[src/rtl/dbus_sram_bridge.sv]
// Data-side bridge from the MMU's single-cycle physical request to a two-phase
// SRAM-like bus (address handshake, then data handshake), stalling MEM until done.
module dbus_sram_bridge (
  input  logic        clk,
  input  logic        resetn,
  input  logic        dbus_en,
  input  logic [3:0]  dbus_wen,
  input  logic [31:0] dbus_paddr,
  input  logic [31:0] dbus_wdata,
  output logic [31:0] dbus_rdata,
  output logic        dbus_streq,
  input  logic        pipe_stall,
  input  logic        flush,
  output logic        data_req,
  output logic        data_wr,
  output logic [1:0]  data_size,
  output logic [31:0] data_addr,
  output logic [31:0] data_wdata,
  input  logic        data_addr_ok,
  input  logic        data_data_ok,
  input  logic [31:0] data_rdata
);

  typedef enum logic [2:0] {
    S_IDLE,
    S_REQ,
    S_WAIT,
    S_DONE,
    S_DRAIN
  } state_t;

  state_t      state_reg, state_next;
  logic        wr_reg;
  logic [1:0]  size_reg;
  logic [31:0] addr_reg;
  logic [31:0] wdata_reg;
  logic [31:0] rdata_reg;

  logic        capture;
  logic        latch_rdata;
  logic        enc_wr;
  logic [1:0]  enc_size;
  logic [1:0]  enc_lo;

  // The low address bits come from the byte-enable pattern, not from the MMU.
  logic unused_paddr_lo;
  assign unused_paddr_lo = &{1'b0, dbus_paddr[1:0]};

  always_comb begin
    enc_wr   = |dbus_wen;
    enc_size = 2'd2;
    enc_lo   = 2'b00;
    case (dbus_wen)
      4'b0001: begin enc_size = 2'd0; enc_lo = 2'b00; end
      4'b0010: begin enc_size = 2'd0; enc_lo = 2'b01; end
      4'b0100: begin enc_size = 2'd0; enc_lo = 2'b10; end
      4'b1000: begin enc_size = 2'd0; enc_lo = 2'b11; end
      4'b0011: begin enc_size = 2'd1; enc_lo = 2'b00; end
      4'b1100: begin enc_size = 2'd1; enc_lo = 2'b10; end
      // Reads, full words and irregular masks all go out as aligned words.
      default: begin enc_size = 2'd2; enc_lo = 2'b00; end
    endcase
  end

  always_comb begin
    state_next  = state_reg;
    capture     = 1'b0;
    latch_rdata = 1'b0;
    case (state_reg)
      S_IDLE: begin
        if (dbus_en && !flush) begin
          capture    = 1'b1;
          state_next = S_REQ;
        end
      end
      S_REQ: begin
        if (data_addr_ok) begin
          if (flush) begin
            // Accepted but cancelled: its data phase must still be absorbed.
            state_next = data_data_ok ? S_IDLE : S_DRAIN;
          end else if (data_data_ok) begin
            state_next  = S_DONE;
            latch_rdata = !wr_reg;
          end else begin
            state_next = S_WAIT;
          end
        end else if (flush) begin
          state_next = S_IDLE;
        end
      end
      S_WAIT: begin
        if (flush) begin
          state_next = data_data_ok ? S_IDLE : S_DRAIN;
        end else if (data_data_ok) begin
          state_next  = S_DONE;
          latch_rdata = !wr_reg;
        end
      end
      S_DONE: begin
        if (!pipe_stall || flush) begin
          state_next = S_IDLE;
        end
      end
      S_DRAIN: begin
        if (data_data_ok) begin
          state_next = S_IDLE;
        end
      end
      default: state_next = S_IDLE;
    endcase
  end

  always_ff @(posedge clk or negedge resetn) begin
    if (!resetn) begin
      state_reg <= S_IDLE;
      wr_reg    <= 1'b0;
      size_reg  <= 2'd0;
      addr_reg  <= 32'd0;
      wdata_reg <= 32'd0;
      rdata_reg <= 32'd0;
    end else begin
      state_reg <= state_next;
      if (capture) begin
        wr_reg    <= enc_wr;
        size_reg  <= enc_size;
        addr_reg  <= {dbus_paddr[31:2], enc_lo};
        wdata_reg <= dbus_wdata;
      end
      if (latch_rdata) begin
        rdata_reg <= data_rdata;
      end
    end
  end

  assign data_req   = (state_reg == S_REQ);
  assign data_wr    = wr_reg;
  assign data_size  = size_reg;
  assign data_addr  = addr_reg;
  assign data_wdata = wdata_reg;
  assign dbus_rdata = rdata_reg;
  // DONE releases the pipeline; the held dbus_en is not reissued from there.
  assign dbus_streq = dbus_en && !flush && (state_reg != S_DONE);

endmodule

[config.mk]
export PLATFORM = asap7
export DESIGN_NAME = dbus_sram_bridge
export DESIGN_NICKNAME = d
export VERILOG_FILES = /design/src/rtl/dbus_sram_bridge.sv
export SDC_FILE = /design/constraint.sdc
export NUM_CORES = 1
export LEC_CHECK = 0
export BUFFER_PORTS_ARGS = -buffer_cell BUFx2_ASAP7_75t_R
export CORE_MARGIN = 1.5
export CORE_UTILIZATION = 35
export CORNER = BC
export DETAILED_ROUTE_END_ITERATION = 8
export GPL_TIMING_DRIVEN = 0
export PLACE_DENSITY = 0.72
export SLEW_MARGIN = 20
export SYNTH_ARGS = -nofsm -noshare
export SYNTH_HDL_FRONTEND = slang
export SYNTH_SLANG_ARGS = --single-unit
export TNS_END_PERCENT = 20
[constraint.sdc]
# times in ps, capacitances in fF
create_clock -name clk -period 320 [get_ports clk]
set_clock_uncertainty 15 [all_clocks]
set_input_delay 48 -clock clk [delete_from_list [all_inputs] [get_ports clk]]
set_output_delay 48 -clock clk [all_outputs]
set_load 2 [all_outputs]
======== Word-level counts from Yosys, hierarchy flattened ========
Cells that the tools add are included.
word-level totals
  bits of input ports ..................... 107
  flip-flop bits (word level) ............. 102
  output and inout bits ................... 101
  word-level logic and storage cells ...... 53
cells by class
  reductions and logical operators ........ 12
  muxes and demuxes ....................... 19
  eq/ne operators ......................... 16
operators with widths
  operator              count
  $mux W3               9
  $pmux W3 S5           1
  $eq A4 B2 Y1 const B  2
  $eq A4 B4 Y1 const B  2
  $reduce_or A4 Y1      2
  $eq A3 B2 Y1 const B  2
  $mux W1               6
  $ne A2 B2 Y1 const B  3
  $ne A3 B2 Y1 const B  2
  $pmux W2 S3           1
  $reduce_and A5 Y1     1
  $eq A4 B1 Y1 const B  1
  $eq A4 B3 Y1 const B  1
  $pmux W2 S2           1
  $reduce_or A2 Y1      2
  $eq A3 B1 Y1 const B  1
  $eq A3 B3 Y1 const B  1
  $logic_not A1 Y1      3
  $logic_not A3 Y1      1
  $ne A3 B3 Y1 const B  1
  $logic_and A1 B1 Y1   2
  $pmux W1 S2           1
  $logic_or A1 B1 Y1    1

======== Logic depth before layout (Yosys ltp) ========
Gate-level depths: netlist (run 1).
  depth after elaboration ................. 5
  gate-level depth with buffers ........... 8
  depth with buffers taken out ............ 5

======== Worst setup path before layout (run 1) ========
OpenSTA, ideal clock, no wires.
  path type ............................... flip-flop to flip-flop
  from .................................... register state_reg[1]
  to ...................................... register rdata_reg[10] (netlist: dbus_rdata[10])
  library setup time ...................... 14.6 ps
  stages on the path, launching flop included .. 9
  data required time ...................... 290.4 ps
  path buffers ............................ 3
  period minus slack after synthesis ...... 194.4 ps
  arrival ................................. 164.8 ps
  setup slack ............................. 125.6 ps
  path through ............................ DFFASRHQNx1 BUFx6f INVx3 OR3x1 AO211x2 BUFx6f BUFx12f NAND2x1 OA21x2
between the ends
  longest elaborated chain between the ends .. 2
  elaborated cells on any way between the ends .. 3
  those cells by class .................... eq/ne: 2; mux: 1
ends and longest elaborated chain
  item                                                 RTL line  RTL
  from (decl)                                          32        state_t state_reg, state_next;
  from (signal assigned)                               122       state_reg <= state_next;
  $eq A3 B2 Y1 / $eq A3 B1 Y1 (equally long branches)  69        case (state_reg)
  $pmux W1 S2 *                                        69
  to (signal assigned)                                 130       rdata_reg <= data_rdata;
  to (decl)                                            37        logic [31:0] rdata_reg;
Mark *: on every way between the ends. The rest lies on a longest branch, timed or not.
A chain may end at the register's enable or synchronous reset.

======== Worst setup path after layout (run 1) ========
  from .................................... register state_reg[2]
  to ...................................... output dbus_streq
between the ends
  longest elaborated chain between the ends .. 2
ends and longest elaborated chain
  item                 RTL line  RTL
  $ne A3 B2 Y1         142       assign dbus_streq = dbus_en && !flush && (state_reg != S_DONE);
  $logic_and A1 B1 Y1  142
  to (decl)            11        output logic dbus_streq,
No other way between the ends.

==> results_dict.tcl, run 1 <==
set metrics [dict create \
    die_h_um 16.9 \
    combPwrFrac 0.476 \
    arrival_ps 176 \
    coreArea_um2 191 \
    drive_above_1_share 0.473 \
    timing.rr.end "dbus_rdata[27]$_DFFE_PN0P_" \
    cts-resized-gates 0 \
    clk_pin_slew_ps 22 \
    m4_usage 0.0436 \
    critPathMaxStageDelay_ps 41 \
    leakagePower_nw 49.8 \
    critPathSlowestCell "DFFASRHQNx1" \
    rsz0062_at_grt "false" \
    worst_slew_pin_slew_ps 60.7 \
    root_buffer "BUFx4" \
    m3_usage 0.118 \
    rows 51 \
    antenna_left 0 \
    netlist.area_leader.share 0.570 \
    initial_core_util 0.355 \
    io_buffer_count 205 \
    cts_buffers 9 \
    cts_tree "built" \
    grt_max_degree 48 \
    cp_data_required_time_ps 257 \
    die_x_um 16.9 \
    synthToLayoutAreaGrowth_pct 40.6 \
    cp_max_fo 8 \
    ys_ff_latch 102 \
    grt_pass1_wl_um 2600 \
    busiest_layer "M2" \
    finalSetupTns_ps 0 \
    final_common_cell "BUFx2" \
    cp_top_family "buffers and inverters" \
    diodes 0 \
    yosysSeqAreaShare 0.570 \
    relSlewSlack 0.810 \
    reg2reg_depth 8 \
    end_kind "output port" \
    dpl_worst_slack_ps 98.3 \
    seqPwrFrac 0.400 \
    die_area_um2 286 \
    r2r_slack_ps 109 \
    synth.area.top_cells "DFFASRHQNx1 (57%), AO21x1 (8.8%), AND2x2 (8.1%), INVx1 (6.8%), OA21x2 (5.6%)" \
    fin_crit_sh 0.747 \
    crit_chain "BUFx3 -> INVx1 -> OR3x1 -> AND3x1 -> BUFx2" \
    drc 0 \
    setup_viol 0 \
    cts_setup_buffers 0 \
    gp_congestion 0.565 \
    io_pins 208 \
    vias_per_cell 5.63 \
    overflow 0 \
    cp_num_cells 5 \
    grt_pass1_vias 4983 \
    critPathLaunch "state_reg[2]$_DFFE_PN0P_" \
    endpoint "dbus_streq" \
    drv_slew 0 \
    synth_area_per_cell_um2 0.145 \
    dr.pass1.iters 3 \
    worst-setup-path-type "register to output port" \
    outcome "finished, final reports clean" \
    power.total_mw 2.28 \
    synth_warnings 1 \
    track_usage 0.0716 \
    clock_latency_ps 48 \
    final_cell_mix "BUFx2 (250), INVx1 (105), DFFASRHQNx1 (102), TIEHIx1 (102), AO21x1 (68)" \
    layout_setup_ws_ps 81.0 \
    whs_ps 4.56 \
    fin_util 0.499 \
    hpwl_um 1340 \
    vias 5241 \
    p_sw_frac 0.345 \
    synthesis.instances 468 \
    fmax_ghz 4.18 \
    vdd_drop_max_mv 4.35 \
    internal_power_mw 1.49 \
    nets 931 \
    wire_per_inst_um 1.82 \
    first_iter_violations 113 \
    yosysTopAreaCell "DFFASRHQNx1" \
    use_m2 0.164 \
    powerDensity_nw_per_um2 23900 \
    min_path_type "primary input to async pin" \
    syn_area_um2 67.8 \
    clkPwrFrac 0.124 \
    hold_viol 0 \
    critPathLaunchType "register" \
    wirelength_um 1690 \
    r2r_start "state_reg[1]$_DFFE_PN0P_" \
    ys_types 26 \
    htree_levels 3 \
    final.min_clock_period_ps 239 \
    clock_sink_count 102 \
    switchingPower_mw 0.787 \
    max-clock-path-buffers 2 \
    path_buf_inv 3 \
    maxCapViolations 0 \
]
-- power by group through the flow --
stage | combinational (mW) | clock [mW] | sequential (mW)
after floorplan | 0.710 | 0 | 0.919
after global placement | 1.07 | 0 | 0.928
after detailed placement | 1.08 | 0 | 0.929
after CTS | 1.10 | 0.289 | 0.913
after global routing | 1.14 | 0.302 | 0.924
final | 1.09 | 0.282 | 0.912
-- per-layer routing --
layer,wire [µm],part of all wire,vias to the layer above
M7,0,0,-
M6,0,0,0
M5,110,0.065,0
M4,271,0.16,98
M3,679,0.40,394
M2,630,0.37,2725
M1,-,-,2024
-- per-stage QoR --
stage / cells / instance area, µm²
after floorplan: 569 / 72.2
after global placement: 876 / 90.1
after detailed placement: 878 / 90.8
after CTS: 930 / 95.2
after global routing: 931 / 95.3
final: 931 / 95.3
-- synthesized netlist by cell type --
cell type    instances
INVx1              105
DFFASRHQNx1        102
AO21x1              68
AND2x2              63
NAND2x1             39
OA21x2              37
BUFx3               12
BUFx2                7
AND3x1               5
OR3x1                5
BUFx12f              3
NOR2x1               3
OR4x1                3
AND5x1               2
BUFx6f               2
XNOR2x2              2
AND4x1               1
AO211x2              1
AO31x2               1
INVx2                1
INVx3                1
NAND2x2              1
OA211x2              1
OAI21x1              1
OR5x1                1
TIEHIx1              1
-- how the worst min path moves through the flow --
| stage | slack (ps) | to |
|---|---|---|
| after global routing | 1 | data_wdata[21]$_DFFE_PN0P_ |
| after global placement | 23 | data_addr[0]$_DFFE_PN0P_ |
| final | 5 | data_addr[13]$_DFFE_PN0P_ |
| after detailed placement | 23 | data_addr[0]$_DFFE_PN0P_ |
| after floorplan | 16 | data_addr[0]$_DFFE_PN0P_ |
| after CTS | 0.7 | state_reg[2]$_DFFE_PN0P_ |
-- cell type report --
class / instances / area [µm²]
Timing Repair Buffer: 244 / 18.3
Clock inverter: 2 / 0.160
Tie cell: 102 / 4.46
Tap cell: 102 / 2.97
Clock buffer: 14 / 1.65
Buffer: 24 / 2.64
Sequential cell: 102 / 38.7
Multi-Input combinational cell: 234 / 21.7
Fill cell: 1009 / 95.8
Inverter: 107 / 4.72
-- worst min-delay path, delay by kind of cell --
family / cells / cell delay, ps
buffers and inverters: 3 / 45
-- kinds of logic (layout without fill, tap and decap cells) --
group | Yosys count | after routing | synth area share
buffers and inverters | 131 | 391 | 0.109
AND/OR/NAND/NOR | 123 | 123 | 0.162
AO/OA/AOI/OAI | 109 | 109 | 0.154
flip-flops | 102 | 102 | 0.570
XOR/XNOR | 2 | 2 | 0.00473
other | 1 | 102 | 0.000645
-- what timing repair did --
item                                    CTS  global route
endpoints found under the setup margin    0             0
hold endpoints to repair                 49             1
hold buffers                             36             1
(Power assumes the default switching activity.)
==> run 2, diff against run 1 <==
--- a/config.mk
+++ b/config.mk
@@ -5,13 +5,14 @@
 export SDC_FILE = /design/constraint.sdc
 export NUM_CORES = 1
 export LEC_CHECK = 0
+export ABC_AREA = 1
 export BUFFER_PORTS_ARGS = -buffer_cell BUFx2_ASAP7_75t_R
 export CORE_MARGIN = 1.5
 export CORE_UTILIZATION = 35
 export CORNER = BC
 export DETAILED_ROUTE_END_ITERATION = 8
 export GPL_TIMING_DRIVEN = 0
-export PLACE_DENSITY = 0.72
+export PLACE_DENSITY = 0.71
 export SLEW_MARGIN = 20
 export SYNTH_ARGS = -nofsm -noshare
 export SYNTH_HDL_FRONTEND = slang
==> constraint.sdc (replaced) <==
# times in ps, capacitances in fF
create_clock -name clk -period 249 [get_ports clk]
set_clock_uncertainty 15 [all_clocks]
set_input_delay 37.35 -clock clk [delete_from_list [all_inputs] [get_ports clk]]
set_output_delay 37.35 -clock clk [all_outputs]
set_load 2 [all_outputs]
==> results_dict.tcl, run 2 <==
set metrics [dict create \
    outcome "finished, final reports clean" \
    dp_cells 940 \
    crit_top_cell "BUFx2" \
    grt_pass1_vias 5880 \
    fmax_ghz 4.30 \
    antenna_left 0 \
    seqCellArea_um2 38.7 \
    synth_warnings 1 \
    r2r_slack_ps 36 \
    htree_levels 3 \
    io_buffer_count 204 \
    layout_setup_ws_ps 16.2 \
    multiInputGateArea_um2 25.8 \
    gp_congestion 0.553 \
    min_path_type "primary input to register" \
    vias 6238 \
    rows 53 \
    critPathSlowestCell "BUFx2" \
    initial_core_util 0.356 \
    grt_pass1_wl_um 3050 \
    vdd_drop_max_mv 5.58 \
    end_kind "output port" \
    leakagePower_nw 52.8 \
    clock_sink_count 102 \
    cp_data_required_time_ps 197 \
    cts_buffers 9 \
    relSlewSlack 0.759 \
    final_cells 1088 \
    die_x_um 17.5 \
    hold_buffers 132 \
    r2r_start "state_reg[2]$_DFFE_PN0P_" \
    synthesis.instances 527 \
    drive_above_1_share 0.439 \
    yosys-top-cells-count "INVx1 (139), DFFASRHQNx1 (102), AO21x1 (67)" \
    hpwl_um 1450 \
    synthToLayoutAreaGrowth_pct 46.8 \
    yosysSeqAreaShare 0.522 \
    synth_compound_area_frac 0.149 \
    hold_viol 0 \
    vias_per_cell 5.73 \
    synth_simple_gate_area_frac 0.199 \
    clk_pin_slew_ps 21 \
    ys_dominant_reg_cell "DFFASRHQNx1" \
    setup_viol 0 \
    worst_slew_pin_slew_ps 77.0 \
    hp-start "dbus_wen[3]" \
    min_delay_path_depth 4 \
    netlist.area_leader.share 0.522 \
    wirelength_um 1970 \
    synth.area.top_cells "DFFASRHQNx1 (52%), INVx1 (8.2%), AO21x1 (7.9%), AND3x1 (7.3%), NAND2x2 (6.1%)" \
    dr.pass1.iters 4 \
    finalSetupTns_ps 0 \
    crit_chain "BUFx2 -> INVx2 -> AND2x2 -> BUFx2 -> BUFx2 -> AND2x2 -> BUFx2" \
    fin_util 0.523 \
    path_buf_inv 5 \
    arrival_ps 180 \
    rsz0062_at_grt "false" \
    cts_setup_buffers 0 \
    nets 1084 \
    grt_max_degree 41 \
    synth_most_common_cell "INVx1" \
    yosysTopAreaCell "DFFASRHQNx1" \
    dpl_worst_slack_ps 16.2 \
    synth_area_per_cell_um2 0.141 \
    powerDensity_nw_per_um2 29700 \
    synthArstFlopShare 1.00 \
    die_area_um2 308 \
    cts-resized-gates 0 \
    wire_per_inst_um 1.81 \
    reg2reg_depth 9 \
    synthAdderAreaFrac 0 \
    clock_latency_ps 49 \
    max-clock-path-buffers 2 \
    io_pins 208 \
    ys_types 29 \
    first_iter_violations 88 \
    maxCapViolations 0 \
    fin_crit_sh 0.935 \
    drc 0 \
    synth_comb_area_leader "simple AND/OR/NAND/NOR gates" \
    diodes 0 \
    ys_ff_latch 102 \
    coreArea_um2 208 \
    timing.rr.end "dbus_rdata[17]$_DFFE_PN0P_" \
    cp_top_family "buffers and inverters" \
    drv_slew 0 \
    fillers 993 \
    root_buffer "BUFx4" \
    holdPathEnd "data_size[0]$_DFFE_PN0P_" \
    worst-setup-path-type "primary input to output port" \
    synth_xor_area_frac 0 \
    syn_area_um2 74.1 \
    final_common_cell "BUFx2" \
    critPathMaxStageDelay_ps 28 \
    power.total_mw 3.22 \
    cts_tree "built" \
    final_cell_mix "BUFx2 (355), INVx1 (139), DFFASRHQNx1 (102), TIEHIx1 (102), AO21x1 (67)" \
    final.min_clock_period_ps 233 \
    critPathLaunchType "primary input" \
    die_h_um 17.5 \
    track_usage 0.0778 \
    cp_max_fo 10 \
    overflow 0 \
]
run 2: cell count changes after synthesis, moves of 10 or more:
cell	before	now
AND2x2	63	4
AND3x1	5	62
BUFx2	7	20
BUFx3	12	2
INVx1	105	139
NAND2x1	39	21
NAND2x2	1	31
NOR2x1	3	14
OA21x2	37	4
OAI21x1	1	36
run 2: routing by layer:
layer | share of wire | GRT usage | routed length, µm
M2 | 0.36 | 0.182 | 712
M6 | 0 | 0 | 0
M4 | 0.16 | 0.0422 | 324
M3 | 0.43 | 0.140 | 856
M7 | 0 | 0 | 0
M5 | 0.041 | 0.0200 | 80
run 2: cells by family (layout without fill, tap and decap cells):
family          count (synthesis)  count (layout)
simple gates                  140             140
compound gates                111             111
flops                         102             102
buf+inv                       173             527
other cells                     1             102
run 2: worst reg2reg max path: cells and delay by family (launching register included):
kind	cells	stage delay, ps
compound gates	1	6
simple gates	5	73
buf+inv	3	63
flops	1	45
run 2: worst max path at each step:
| stage | startpoint | to | slack, ps | depth (start not counted) |
|---|---|---|---|---|
| final | flush | dbus_streq | 16 | 7 |
| after global routing | flush | dbus_streq | 10 | 7 |
| after CTS | flush | dbus_streq | 15 | 7 |
| after detailed placement | flush | dbus_streq | 16 | 7 |
| after global placement | flush | dbus_streq | 15 | 7 |
| after floorplan | state_reg[2]$_DFFE_PN0P_ | dbus_rdata[11]$_DFFE_PN0P_ | 55 | 9 |
run 2: layout make-up:
cell class,count,area share
inverters,142,0.0579
multi-input cells,251,0.237
tie cells,102,0.0410
clock buffers,13,0.0160
plain buffers,31,0.0303
clock inverters,3,0.00241
well taps,106,0.0284
flip-flops and latches,102,0.356
repair buffers,338,0.231
run 2: power by group:
part	internal, mW	switching (mW)	total [mW]
sequential	1.04	0.0954	1.13
combinational	0.745	0.951	1.70
clock	0.185	0.210	0.395
total	1.97	1.26	3.22
run 2: through the flow:
stage,hold slack [ps],area [µm²]
floorplan,5.45,78.5
global placement,24.8,96.5
detailed placement,24.4,97.1
CTS,0.0819,109
global route,0.279,109
finish,1.91,109
